[src/rtl/mem_port_arbiter_pkg.sv]
// mem_arb_pkg: shared types and constants for the fetch / load-store memory port arbiter.
package mem_arb_pkg;

  typedef enum logic {
    ARB_IDLE,
    ARB_BUSY
  } arb_state_e;

  typedef enum logic [1:0] {
    OWN_NONE,
    OWN_INST,
    OWN_DATA
  } arb_owner_e;

  localparam logic [1:0] MEM_W_BYTE = 2'd0;
  localparam logic [1:0] MEM_W_HALF = 2'd1;
  localparam logic [1:0] MEM_W_WORD = 2'd2;

endpackage

[src/rtl/mem_port_arbiter_if.sv]
// mem_port_arbiter_if: fetch port, load/store port and memory bus of the arbiter.
// The slave modport is the arbiter's view; master is the surrounding core/memory view.
interface mem_port_arbiter_if;

  logic        i_inst_req;
  logic [31:0] i_inst_addr;
  logic        o_inst_ack;
  logic [31:0] o_inst_rdata;

  logic        i_data_req;
  logic [31:0] i_data_addr;
  logic [31:0] i_data_wdata;
  logic [1:0]  i_data_width;
  logic        i_data_we;
  logic        i_data_zext;
  logic        o_data_ack;
  logic [31:0] o_data_rdata;

  logic        o_mem_req;
  logic [31:0] o_mem_addr;
  logic [31:0] o_mem_wdata;
  logic [1:0]  o_mem_width;
  logic        o_mem_we;
  logic        o_mem_zext;
  logic        i_mem_ack;
  logic [31:0] i_mem_rdata;

  logic        o_timeout;

  modport slave (
    input  i_inst_req, i_inst_addr,
    input  i_data_req, i_data_addr, i_data_wdata, i_data_width, i_data_we, i_data_zext,
    input  i_mem_ack, i_mem_rdata,
    output o_inst_ack, o_inst_rdata, o_data_ack, o_data_rdata,
    output o_mem_req, o_mem_addr, o_mem_wdata, o_mem_width, o_mem_we, o_mem_zext,
    output o_timeout
  );

  modport master (
    output i_inst_req, i_inst_addr,
    output i_data_req, i_data_addr, i_data_wdata, i_data_width, i_data_we, i_data_zext,
    output i_mem_ack, i_mem_rdata,
    input  o_inst_ack, o_inst_rdata, o_data_ack, o_data_rdata,
    input  o_mem_req, o_mem_addr, o_mem_wdata, o_mem_width, o_mem_we, o_mem_zext,
    input  o_timeout
  );

endinterface

[src/rtl/mem_port_arbiter_select.sv]
// mem_arb_select: combinational choice of which port wins an IDLE grant.
// ARB_ROUND_ROBIN_EN: ties go to the port not granted last; otherwise DATA always wins.
module mem_arb_select
  import mem_arb_pkg::*;
(
`ifdef ARB_ROUND_ROBIN_EN
  input  arb_owner_e i_rr_ptr,
`endif
  input  logic       i_inst_req,
  input  logic       i_data_req,
  output arb_owner_e o_grant
);

  // Pick the winner among the currently requesting ports
  always_comb begin
    o_grant = OWN_NONE;
    if (i_inst_req && i_data_req) begin
`ifdef ARB_ROUND_ROBIN_EN
      o_grant = (i_rr_ptr == OWN_DATA) ? OWN_INST : OWN_DATA;
`else
      // Memory stage drains first so the pipeline never stalls behind a fetch
      o_grant = OWN_DATA;
`endif
    end else if (i_data_req) begin
      o_grant = OWN_DATA;
    end else if (i_inst_req) begin
      o_grant = OWN_INST;
    end
  end

endmodule

[src/rtl/mem_port_arbiter.sv]
// mem_port_arbiter: shares one single-ported memory bus between instruction fetch and
// load/store. Grants are registered; the memory ack is returned combinationally to the owner.
// A transaction unanswered for TIMEOUT_CYCLES busy cycles is aborted with a one-cycle o_timeout.
// Define ARB_ROUND_ROBIN_EN for round-robin arbitration (default: fixed DATA priority).
module mem_port_arbiter
  import mem_arb_pkg::*;
#(
  parameter int unsigned TIMEOUT_CYCLES = 255
) (
  input logic               i_clk,
  input logic               i_rst_n,
  mem_port_arbiter_if.slave bus
);

  localparam int unsigned TimerW = (TIMEOUT_CYCLES > 1) ? $clog2(TIMEOUT_CYCLES) : 1;
  localparam logic [TimerW-1:0] TimerLast = TimerW'(TIMEOUT_CYCLES - 1);

  arb_state_e        state_q;
  arb_owner_e        owner_q;
  arb_owner_e        grant;
  logic [TimerW-1:0] timer_q;
  logic              mem_req_q;
  logic [31:0]       mem_addr_q;
  logic [31:0]       mem_wdata_q;
  logic [1:0]        mem_width_q;
  logic              mem_we_q;
  logic              mem_zext_q;
  logic              ack_hit;
  logic              timeout_hit;
  logic              done;

`ifdef ARB_ROUND_ROBIN_EN
  arb_owner_e        rr_ptr_q;
`endif

  mem_arb_select u_select (
`ifdef ARB_ROUND_ROBIN_EN
    .i_rr_ptr   (rr_ptr_q),
`endif
    .i_inst_req (bus.i_inst_req),
    .i_data_req (bus.i_data_req),
    .o_grant    (grant)
  );

  // Completion decode: a real ack always beats a timeout in the same cycle
  always_comb begin
    ack_hit     = (state_q == ARB_BUSY) && bus.i_mem_ack;
    timeout_hit = (state_q == ARB_BUSY) && !bus.i_mem_ack && (TIMEOUT_CYCLES != 0) &&
                  (timer_q == TimerLast);
    done        = ack_hit || timeout_hit;
  end

  // Route the completion to the owner only; rdata stays 0 without a real ack
  always_comb begin
    bus.o_inst_ack   = done && (owner_q == OWN_INST);
    bus.o_data_ack   = done && (owner_q == OWN_DATA);
    bus.o_inst_rdata = (ack_hit && (owner_q == OWN_INST)) ? bus.i_mem_rdata : '0;
    bus.o_data_rdata = (ack_hit && (owner_q == OWN_DATA)) ? bus.i_mem_rdata : '0;
    bus.o_timeout    = timeout_hit;
  end

  assign bus.o_mem_req   = mem_req_q;
  assign bus.o_mem_addr  = mem_addr_q;
  assign bus.o_mem_wdata = mem_wdata_q;
  assign bus.o_mem_width = mem_width_q;
  assign bus.o_mem_we    = mem_we_q;
  assign bus.o_mem_zext  = mem_zext_q;

  // IDLE/BUSY FSM with registered memory-side request and fields
  always_ff @(posedge i_clk or negedge i_rst_n) begin
    if (!i_rst_n) begin
      state_q     <= ARB_IDLE;
      owner_q     <= OWN_NONE;
      timer_q     <= '0;
      mem_req_q   <= 1'b0;
      mem_addr_q  <= '0;
      mem_wdata_q <= '0;
      mem_width_q <= '0;
      mem_we_q    <= 1'b0;
      mem_zext_q  <= 1'b0;
`ifdef ARB_ROUND_ROBIN_EN
      rr_ptr_q    <= OWN_DATA;
`endif
    end else begin
      case (state_q)
        ARB_IDLE: begin
          if (grant != OWN_NONE) begin
            state_q   <= ARB_BUSY;
            owner_q   <= grant;
            timer_q   <= '0;
            mem_req_q <= 1'b1;
`ifdef ARB_ROUND_ROBIN_EN
            rr_ptr_q  <= grant;
`endif
            if (grant == OWN_DATA) begin
              mem_addr_q  <= bus.i_data_addr;
              mem_wdata_q <= bus.i_data_wdata;
              mem_width_q <= bus.i_data_width;
              mem_we_q    <= bus.i_data_we;
              mem_zext_q  <= bus.i_data_zext;
            end else begin
              mem_addr_q  <= bus.i_inst_addr;
              mem_wdata_q <= '0;
              mem_width_q <= MEM_W_WORD;
              mem_we_q    <= 1'b0;
              mem_zext_q  <= 1'b0;
            end
          end
        end
        ARB_BUSY: begin
          if (done) begin
            state_q   <= ARB_IDLE;
            owner_q   <= OWN_NONE;
            mem_req_q <= 1'b0;
          end else if (timer_q != '1) begin
            // Saturate rather than wrap when the timeout is disabled
            timer_q <= timer_q + TimerW'(1);
          end
        end
      endcase
    end
  end

endmodule

[src/flat_wrapper.sv]
// flat-port wrapper written by rule: the top's interface ports become plain ports
module mem_port_arbiter_flat import mem_arb_pkg::*;
#(
  parameter int unsigned TIMEOUT_CYCLES = 255
)
  (i_clk, i_rst_n, bus_i_inst_req, bus_i_inst_addr, bus_i_data_req, bus_i_data_addr, bus_i_data_wdata, bus_i_data_width, bus_i_data_we, bus_i_data_zext, bus_i_mem_ack, bus_i_mem_rdata, bus_o_inst_ack, bus_o_inst_rdata, bus_o_data_ack, bus_o_data_rdata, bus_o_mem_req, bus_o_mem_addr, bus_o_mem_wdata, bus_o_mem_width, bus_o_mem_we, bus_o_mem_zext, bus_o_timeout);
  mem_port_arbiter_if bus_i ();
  input logic i_clk;
  input logic i_rst_n;
  input wire logic [$bits(bus_i.i_inst_req)-1:0] bus_i_inst_req;
  input wire logic [$bits(bus_i.i_inst_addr)-1:0] bus_i_inst_addr;
  input wire logic [$bits(bus_i.i_data_req)-1:0] bus_i_data_req;
  input wire logic [$bits(bus_i.i_data_addr)-1:0] bus_i_data_addr;
  input wire logic [$bits(bus_i.i_data_wdata)-1:0] bus_i_data_wdata;
  input wire logic [$bits(bus_i.i_data_width)-1:0] bus_i_data_width;
  input wire logic [$bits(bus_i.i_data_we)-1:0] bus_i_data_we;
  input wire logic [$bits(bus_i.i_data_zext)-1:0] bus_i_data_zext;
  input wire logic [$bits(bus_i.i_mem_ack)-1:0] bus_i_mem_ack;
  input wire logic [$bits(bus_i.i_mem_rdata)-1:0] bus_i_mem_rdata;
  output wire logic [$bits(bus_i.o_inst_ack)-1:0] bus_o_inst_ack;
  output wire logic [$bits(bus_i.o_inst_rdata)-1:0] bus_o_inst_rdata;
  output wire logic [$bits(bus_i.o_data_ack)-1:0] bus_o_data_ack;
  output wire logic [$bits(bus_i.o_data_rdata)-1:0] bus_o_data_rdata;
  output wire logic [$bits(bus_i.o_mem_req)-1:0] bus_o_mem_req;
  output wire logic [$bits(bus_i.o_mem_addr)-1:0] bus_o_mem_addr;
  output wire logic [$bits(bus_i.o_mem_wdata)-1:0] bus_o_mem_wdata;
  output wire logic [$bits(bus_i.o_mem_width)-1:0] bus_o_mem_width;
  output wire logic [$bits(bus_i.o_mem_we)-1:0] bus_o_mem_we;
  output wire logic [$bits(bus_i.o_mem_zext)-1:0] bus_o_mem_zext;
  output wire logic [$bits(bus_i.o_timeout)-1:0] bus_o_timeout;
  assign bus_i.i_inst_req = bus_i_inst_req;
  assign bus_i.i_inst_addr = bus_i_inst_addr;
  assign bus_i.i_data_req = bus_i_data_req;
  assign bus_i.i_data_addr = bus_i_data_addr;
  assign bus_i.i_data_wdata = bus_i_data_wdata;
  assign bus_i.i_data_width = bus_i_data_width;
  assign bus_i.i_data_we = bus_i_data_we;
  assign bus_i.i_data_zext = bus_i_data_zext;
  assign bus_i.i_mem_ack = bus_i_mem_ack;
  assign bus_i.i_mem_rdata = bus_i_mem_rdata;
  assign bus_o_inst_ack = bus_i.o_inst_ack;
  assign bus_o_inst_rdata = bus_i.o_inst_rdata;
  assign bus_o_data_ack = bus_i.o_data_ack;
  assign bus_o_data_rdata = bus_i.o_data_rdata;
  assign bus_o_mem_req = bus_i.o_mem_req;
  assign bus_o_mem_addr = bus_i.o_mem_addr;
  assign bus_o_mem_wdata = bus_i.o_mem_wdata;
  assign bus_o_mem_width = bus_i.o_mem_width;
  assign bus_o_mem_we = bus_i.o_mem_we;
  assign bus_o_mem_zext = bus_i.o_mem_zext;
  assign bus_o_timeout = bus_i.o_timeout;
  mem_port_arbiter #(.TIMEOUT_CYCLES(TIMEOUT_CYCLES)) u_core (.i_clk(i_clk), .i_rst_n(i_rst_n), .bus(bus_i));
endmodule
[config.mk]
export PLATFORM = asap7
export DESIGN_NAME = mem_port_arbiter_flat
export DESIGN_NICKNAME = d
export VERILOG_FILES = /design/src/rtl/mem_port_arbiter_pkg.sv /design/src/rtl/mem_port_arbiter_if.sv /design/src/rtl/mem_port_arbiter_select.sv /design/src/rtl/mem_port_arbiter.sv /design/src/flat_wrapper.sv
export SDC_FILE = /design/constraint.sdc
export NUM_CORES = 1
export LEC_CHECK = 0
export ABC_AREA = 1
export CAP_MARGIN = 20
export CELL_PAD_IN_SITES_DETAIL_PLACEMENT = 1
export CELL_PAD_IN_SITES_GLOBAL_PLACEMENT = 1
export CORE_UTILIZATION = 32
export CORNER = TC
export CTS_CLUSTER_DIAMETER = 10
export DETAILED_ROUTE_END_ITERATION = 12
export DONT_BUFFER_PORTS = 1
export MAX_ROUTING_LAYER = M5
export PLACE_DENSITY = 0.7
export SKIP_LAST_GASP = 1
export SYNTH_ARGS = -nofsm -noshare
export SYNTH_HDL_FRONTEND = slang
export SYNTH_SLANG_ARGS = --single-unit
export TNS_END_PERCENT = 1
[constraint.sdc]
# times in ps, capacitances in fF
create_clock -name i_clk -period 278 [get_ports i_clk]
set_clock_uncertainty 5 [all_clocks]
set_input_delay 55.6 -clock i_clk [delete_from_list [all_inputs] [get_ports i_clk]]
set_output_delay 55.6 -clock i_clk [all_outputs]
set_load 1 [all_outputs]
# == Word-level counts from Yosys, hierarchy flattened ==
# Cells that the tools add are included.
# word_totals
register_bits,80
in_bits,137
output_inout_bits,136
wordCells,57
# classes
add_sub_neg,1
n_eq_ne,9
muxes,23
bitwise,1
reduce_logical,14
# op_table
operator,count
$mux 32,4
$mux 8,3
$pmux 8 s2,1
$mux 2,5
$add 8x1->8 const B,1
$eq 8x8->1 const B,1
$logic_and 1x1->1,8
$ne 8x8->1 const B,1
$mux 1,7
$ne 2x2->1 const B,3
$eq 2x2->1 const B,2
$pmux 1 s2,2
$pmux 2 s2,1
$reduce_and 2->1,2
$reduce_and 3->1,1
$eq 2x1->1 const B,1
$ne 2x1->1 const B,1
$reduce_bool 2->1,1
$logic_not 1->1,1
$logic_or 1x1->1,1
$not 1->1,1

# == Logic depth before layout (Yosys ltp) ==
# Gate-level depths: netlist (run 1).
# depth
depth_word,6
ltp_mapped,8
mapped_depth_nobuf,8

# == Cells and area by module ==
# From an unflattened synthesis (run 1), not the netlist that was laid out.
# hier_totals
cells_unflattened,583
hier_area_um2,71.894
# by_module_without_submodules
module,n_inst,cells_per_inst,area_each_um2,seq_area_each_um2
mem_port_arbiter,1,580,71.617,30.326
mem_arb_select,1,3,0.277,0.000

# == Least setup slack after synthesis (run 1) ==
# OpenSTA, ideal clock, no wires.
# synth_path
path_kind,register -> output
from,reg u_core.owner_q[1]
to,out bus_o_data_rdata[10]
arrival_time_ps,197.2
t_required_ps,217.4
setup_slack_ps,20.2
path_stages_with_launch,7
path_buffers,2
cell_sequence,DFFASRHQNx1 > INVx1 > NAND2x1 > OR3x1 > BUFx2 > BUFx2 > NOR2x1
# synth_via
elab_chain_len,3
# synth_lines
element,line_no,source
from (decl),mem_port_arbiter.sv:19,arb_owner_e owner_q;
from (signal assigned),mem_port_arbiter.sv:89,owner_q <= grant;
$eq 2x2->1,mem_port_arbiter.sv:58,bus.o_data_rdata = (ack_hit && (owner_q == OWN_DATA)) ? bus.i_mem_rdata : '0;
$logic_and 1x1->1,mem_port_arbiter.sv:58,
$mux 32,mem_port_arbiter.sv:58,
to (decl),flat_wrapper.sv:23,output wire logic [$bits(bus_i.o_data_rdata)-1:0] bus_o_data_rdata;
# No other way between the ends.

# == Final worst setup path (run 1) ==
# layout_path
from,reg u_core.owner_q[1]
to,out bus_o_data_rdata[5]
# Same word-level chain as after synthesis.

==> out/metrics.cfg, run 1 <==
[grt]
global_route.overflow_total=0
largest_net_degree_at_the_start_of_global_routing=81
vias_in_the_first_global_route=5218
global_route_wire_length_before_repair_mm=2.83
track_usage_pct=10.4

[flow_run]
cap_viol_max_count=0

[status]
run_status=finished with violations
failed_checks=setup timing

[routing]
drcViolationCount=0
antenna_left=0
postRouteWirelength_mm=1.93
drt_pre_antenna_iters=2
avgRoutedWirePerCell_um=2.35
via_count=5233
m2Wirelength_um=693
m4WireLength_um=257
dr_wl_m3_um=873
1st_iter_drt_viols=81
routed_via_density=6.37

[logic_synthesis]
synth_most_common_cell=INVx1_ASAP7_75t_R
synth_seq_cells=80
ys_async_sr_fraction_pct=100
netlist_instances=535
synth.avg_cell_area_sq_um=0.129
yosys.cell_types.count=26
synth_sequential_area_ratio_pct=44.1
synth.cell_area_sq_um=68.8
netlist.top_cell.by_area=DFFASRHQNx1_ASAP7_75t_R
synth_top_flop_cell=DFFASRHQNx1_ASAP7_75t_R
netlist.area_leader.share_pct=44.1
yosysWarningCount=1
synth_top_cells_by_count=115 x INVx1_ASAP7_75t_R, 80 x DFFASRHQNx1_ASAP7_75t_R, 75 x NOR2x1_ASAP7_75t_R
synth_area_leaders=DFFASRHQNx1_ASAP7_75t_R 44%, NOR2x1_ASAP7_75t_R 9.5%, AO21x1_ASAP7_75t_R 9.0%

[floorplan]
die_width_um=16.7
floorplan.initialDensity_pct=32.3
placement_rows=54
die-height_um=16.7
die_area_sq_um=278
pin_count=273
core_sq_um=213

[timing]
timing.final.crit_share_pct=116
setup_viol=68
finalHoldViolations=0
maxSlewHeadroom_pct=50.2
max_freq_mhz=3110
fin_ws_ps=-43.4
timing_max_transition_violations_final=0
hold_ws_ps=4.38
grt_setup_unrepaired=yes
fin_crit_ps=321
worst_slew_pin_slew_ps=159
setup_tns_ps=-2601

[worst_setup_path]
worst_reg2reg_setup_slack_ps=-2
worst_setup_path_start_kind=flip-flop
critical_path_required_ps=217
setup.worst_path.end_class=output pin
worstSetupEndpoint=bus_o_data_rdata[5]
highest_fanout_seen_on_the_critical_path=7
rr_worst_depth=9
timing_worst_setup_path_type=reg -> out
launching_instance_or_port_of_the_critical_path=u_core.owner_q[1]
arrival_ps=261
worstReg2RegEnd=u_core.timer_q[6]
r2r_start=u_core.timer_q[0]

[clock_network]
worst_skew_pair.late_latency_ps=66
cts.sink_count=80
numCtsBuffers=9
clockBufferDepth=2
cts_root_buffer=BUFx4_ASAP7_75t_R
h-tree-depth=3
worst_setup_hold_path_clk_slew_ps=28
cts_tree=built

[finish]
nets=845
area.growth.synth_to_final_pct=21.7
drive_gt1_share_pct=32.5
final.fill_count=1351
antennaDiodeCount=0

[placement]
port_buffers=0
globalplace.congestion=0.607
hpwlAfterDp_mm=1.40

[power_and_ir_drop]
total_power_mw=0.922
power.leakage_nw=54.5
power_density_mw_per_mm2=11000
worst_supply_voltage_drop_on_vdd_uv=2890

[hold_path]
holdCritPathClass=in -> reg

==> routing by layer <==
metal	part of all wire, %	track usage (%)	vias to the layer above
M7	0	-	-
M6	0	-	0
M5	5.5	2.99	0
M4	13	4.70	112
M3	45	15.5	420
M2	36	16.4	2795
M1	-	-	1906
==> kinds of logic after synthesis <==
family,share of synthesized area (%)
AO/OA/AOI/OAI,19.0
AND/OR/NAND/NOR,25.7
buffers and inverters,11.2
other,0.0635
flip-flops,44.1
==> critical path, cell delays in order, from the launching register on <==
cell                     delay (ps)
DFFASRHQNx1_ASAP7_75t_R          68
INVx1_ASAP7_75t_R                19
NAND2x1_ASAP7_75t_R              15
OR3x2_ASAP7_75t_R                46
BUFx4f_ASAP7_75t_R               31
NOR2x1_ASAP7_75t_R               15
==> where the power goes <==
part / switching [mW] / internal, mW
registers: 0.0276 / 0.353
clock network: 0.137 / 0.0842
logic: 0.179 / 0.141
total: 0.343 / 0.579
==> cell type report <==
cell class / count / area [sq um] / share of cell area (%)
multi-input cells: 306 / 30.8 / 36.8
flip-flops and latches: 80 / 30.3 / 36.2
repair buffers: 111 / 8.91 / 10.6
inverters: 120 / 5.38 / 6.42
tie cells: 80 / 3.50 / 4.18
well taps: 108 / 3.15 / 3.76
clock buffers: 10 / 1.09 / 1.31
clock inverters: 6 / 0.627 / 0.748
==> worst min path at each step <==
stage,from,to,slack (ps),cells past startpoint
2_1_floorplan,i_rst_n,u_core.bus.o_mem_addr[0],29,0
3_3_place_gp,i_rst_n,u_core.bus.o_mem_addr[18],31,0
3_5_place_dp,i_rst_n,u_core.bus.o_mem_addr[18],31,0
4_1_cts,bus_i_inst_addr[2],u_core.bus.o_mem_addr[2],0.04,2
5_1_grt,bus_i_data_wdata[11],u_core.bus.o_mem_wdata[11],0.1,2
6_report,bus_i_inst_addr[22],u_core.bus.o_mem_addr[22],4,2
==> cells in the final DEF (no fill, tap or decap), types with 6 or more instances in the layout <==
cell and n:
BUFx3_ASAP7_75t_R 11, OAI21x1_ASAP7_75t_R 10, AND3x1_ASAP7_75t_R 6, AO22x2_ASAP7_75t_R 20
BUFx2_ASAP7_75t_R 91, BUFx4_ASAP7_75t_R 9, NAND3x1_ASAP7_75t_R 10, NAND2x1_ASAP7_75t_R 12
NOR2x1_ASAP7_75t_R 75, INVx1_ASAP7_75t_R 115, NOR2x2_ASAP7_75t_R 7, AO21x1_ASAP7_75t_R 71
TIEHIx1_ASAP7_75t_R 80, DFFASRHQNx1_ASAP7_75t_R 80, AO22x1_ASAP7_75t_R 15, AND2x2_ASAP7_75t_R 66
BUFx6f_ASAP7_75t_R 7
==> sequential cells by signal, summed over array words and instances, names as in the netlist <==
register                cells
u_core.bus.o_mem_addr      32
u_core.state_q              1
u_core.bus.o_mem_req        1
u_core.owner_q              2
u_core.timer_q              8
u_core.bus.o_mem_zext       1
u_core.bus.o_mem_we         1
u_core.bus.o_mem_width      2
u_core.bus.o_mem_wdata     32
==> repair_timing <==
action | CTS | global route
endpoints found under the setup margin | 67 | 89
hold buffers | 64 | 28
setup buffers | 5 | 0
pin swaps | 1 | 0
cloned | 2 | 0
hold endpoints to repair | 126 | 28
==> metrics by stage <==
stage | worst slack (ps) | instance area (sq um) | util, % | std cells
6_report | -43.4 | 83.8 | 39.3 | 821
5_1_grt | -55.5 | 83.8 | 39.3 | 821
4_1_cts | -46.3 | 81.7 | 38.3 | 793
3_5_place_dp | 3.50 | 74.5 | 34.9 | 706
3_3_place_gp | 10.4 | 74.5 | 34.9 | 706
2_1_floorplan | 20.2 | 72.3 | - | 614
(Power assumes the default switching activity.)
==> run 2: changes to the inputs <==
SETUP_SLACK_MARGIN = 40.0   (was default)
==> run 2 against run 1 <==
Against the previous run: the flow finishes with violations (hold timing, setup timing); die area did not move; global-route usage fell by 0.096 points; sequential power barely moved; hold slack got worse by 8.1 ps; final cell count fell by 0.61%; core utilization rose by 0.14 points; combinational power fell by 2%; flip-flop and latch count did not move; largest power group unchanged; clock power barely moved.
==> out/metrics.cfg, run 2 (synthesized netlist as in run 1, its figures left out) <==
[status]
run_status=finished with violations
failed_checks=hold timing, setup timing

[floorplan]
die_width_um=16.7  ; unchanged
placement_rows=54  ; unchanged
core_sq_um=213  ; unchanged
die_area_sq_um=278  ; unchanged
floorplan.initialDensity_pct=32.3  ; unchanged
die-height_um=16.7  ; unchanged
pin_count=273  ; unchanged

[finish]
leading_cell_type_in_the_layout_fill_and_taps_excluded=INVx1_ASAP7_75t_R
final.fill_count=1334  ; -1.3%
utilization_pct=39.4  ; +0.14 points
antennaDiodeCount=0  ; unchanged
regArea_sq_um=30.3  ; unchanged
area.growth.synth_to_final_pct=22.2
mostFrequentLayoutCells=115 x INVx1_ASAP7_75t_R, 85 x BUFx2_ASAP7_75t_R, 80 x DFFASRHQNx1_ASAP7_75t_R, 80 x TIEHIx1_ASAP7_75t_R, 75 x NOR2x1_ASAP7_75t_R
nets=840  ; -0.59%
drive_gt1_share_pct=32.2  ; -0.34 points
area_taken_by_multi_input_logic_gates_sq_um=30.9  ; +0.43%

[power_and_ir_drop]
intPower_mw=0.573  ; -1.0%
power_density_mw_per_mm2=10900  ; -1.3%
worst_supply_voltage_drop_on_vdd_uv=2590  ; -10%
pwr-share-comb_pct=34.5  ; -0.2 points
clock_power_share_pct=23.9  ; about the same
power_switching_mw=0.341  ; -0.76%
power.leakage_nw=54.2  ; -0.51%
power_switching_share_pct=37.3  ; +0.059 points
power_frac_seq_pct=41.6  ; +0.3 points

[timing]
fin_ws_ps=-40.2  ; +3.20 ps
worst_slew_pin_slew_ps=186  ; +26.2 ps
setup_viol=106  ; +56%
hold_ws_ps=-3.69  ; -8.08 ps
fin_crit_ps=318  ; -3.20 ps
max_freq_mhz=3140  ; +1.0%
setup_tns_ps=-3025  ; -424 ps
timing_max_transition_violations_final=0  ; unchanged
maxSlewHeadroom_pct=42.0  ; -8.2 points
timing.final.crit_share_pct=114  ; -1.2 points
finalHoldViolations=3  ; +3
grt_setup_unrepaired=yes

[clock_network]
cts_tree=built
worst_skew_pair.late_latency_ps=65  ; about the same
numCtsBuffers=9  ; unchanged
clockBufferDepth=2  ; unchanged
cts.sink_count=80  ; unchanged
cts_root_buffer=BUFx4_ASAP7_75t_R
h-tree-depth=3  ; unchanged
worst_setup_hold_path_clk_slew_ps=30  ; +2 ps

[routing]
1st_iter_drt_viols=81  ; unchanged
routed_via_density=6.37  ; about the same
avgRoutedWirePerCell_um=2.34  ; -0.43%
topRoutingLayerUsed=M5
drt_pre_antenna_iters=3  ; +1
dr_wl_m3_um=881  ; +0.92%
m4WireLength_um=244  ; -5.1%
drcViolationCount=0  ; unchanged
m2Wirelength_um=668  ; -3.6%
via_count=5197  ; -0.69%
antenna_left=0  ; unchanged
postRouteWirelength_mm=1.91  ; -1.0%

[grt]
global_route.overflow_total=0  ; unchanged
global_route_wire_length_before_repair_mm=2.81  ; -0.78%
largest_net_degree_at_the_start_of_global_routing=81  ; unchanged
track_usage_pct=10.4  ; -0.096 points
vias_in_the_first_global_route=5191  ; -0.52%

[worst_setup_path]
setup.worst_path.end_class=output pin
critical_path_required_ps=217  ; about the same
timing_worst_setup_path_type=reg -> out
highest_fanout_seen_on_the_critical_path=17  ; +10
arrival_ps=258  ; -3 ps
worst_setup_path_start_kind=flip-flop

[placement]
port_buffers=0  ; unchanged
pre_cts_setup_slack_ps=9.04  ; +5.54 ps
hpwlAfterDp_mm=1.37  ; -2.1%
globalplace.congestion=0.607  ; +0.13%

[flow_run]
cap_viol_max_count=0  ; unchanged

[hold_path]
holdCritPathClass=in -> async

run 2: critical path, cell delays in order (launching register included):
cell	delay, ps
DFFASRHQNx1_ASAP7_75t_R	71
BUFx6f_ASAP7_75t_R	29
OR3x1_ASAP7_75t_R	38
BUFx6f_ASAP7_75t_R	32
NOR2x1_ASAP7_75t_R	18
run 2: through the flow:
stage               cells  hold WS [ps]  instance area [sq um]  power, mW
CTS                   779        0.0344                   81.4      0.909
finish                816         -3.69                   84.1      0.914
floorplan             614          29.4                   72.9      0.636
global route          816         0.107                   84.1      0.952
global placement      705          31.3                   74.6      0.662
detailed placement    705          31.0                   74.6      0.666
run 2: routing by layer:
metal / GRT usage, % / vias up
M1: - / 1895
M2: 15.6 / 2772
M3: 15.5 / 394
M4: 4.93 / 136
M5: 3.17 / 0
M6: - / 0
M7: - / -
run 2: cell type report:
class                      count  share of cell area (%)
tap                          108                    3.75
clock inverter                 6                    1.23
inverter                     120                    6.40
tie                           80                    4.16
sequential                    80                    36.1
multi-input combinational    306                    36.8
clock buffer                  10                    1.30
timing repair buffer         106                    10.3
run 2: power groups by stage:
stage          Clock (mW)  Combinational, mW  Sequential, mW
2_1_floorplan           0              0.250           0.386
4_1_cts             0.223              0.306           0.380
3_3_place_gp            0              0.274           0.388
5_1_grt             0.235              0.334           0.383
3_5_place_dp            0              0.277           0.389
6_report            0.219              0.315           0.380
run 2: what timing repair did:
action / in CTS / in global routing
setup buffers: 7 / 0
pin swaps: 4 / 0
hold buffers: 49 / 37
endpoints found under the hold margin: 117 / 37
cloned: 2 / 0
endpoints found under the setup margin: 107 / 147
run 2: path summary, 6_finish.rpt:
path                                             from                    endpoint  slack, ps  cells past startpoint
setup / recovery                       u_core.state_q        bus_o_inst_rdata[19]        -40                      4
hold / removal                                i_rst_n  u_core.bus.o_mem_wdata[20]         -4                      2
setup reg to reg                       u_core.state_q    u_core.bus.o_mem_addr[8]        -20                      7
hold reg to reg            u_core.bus.o_mem_wdata[31]  u_core.bus.o_mem_wdata[31]         68                      2
max in group asynchronous                     i_rst_n   u_core.bus.o_mem_addr[25]        201                      2
min in group i_clk                bus_i_inst_addr[25]   u_core.bus.o_mem_addr[25]          3                      2
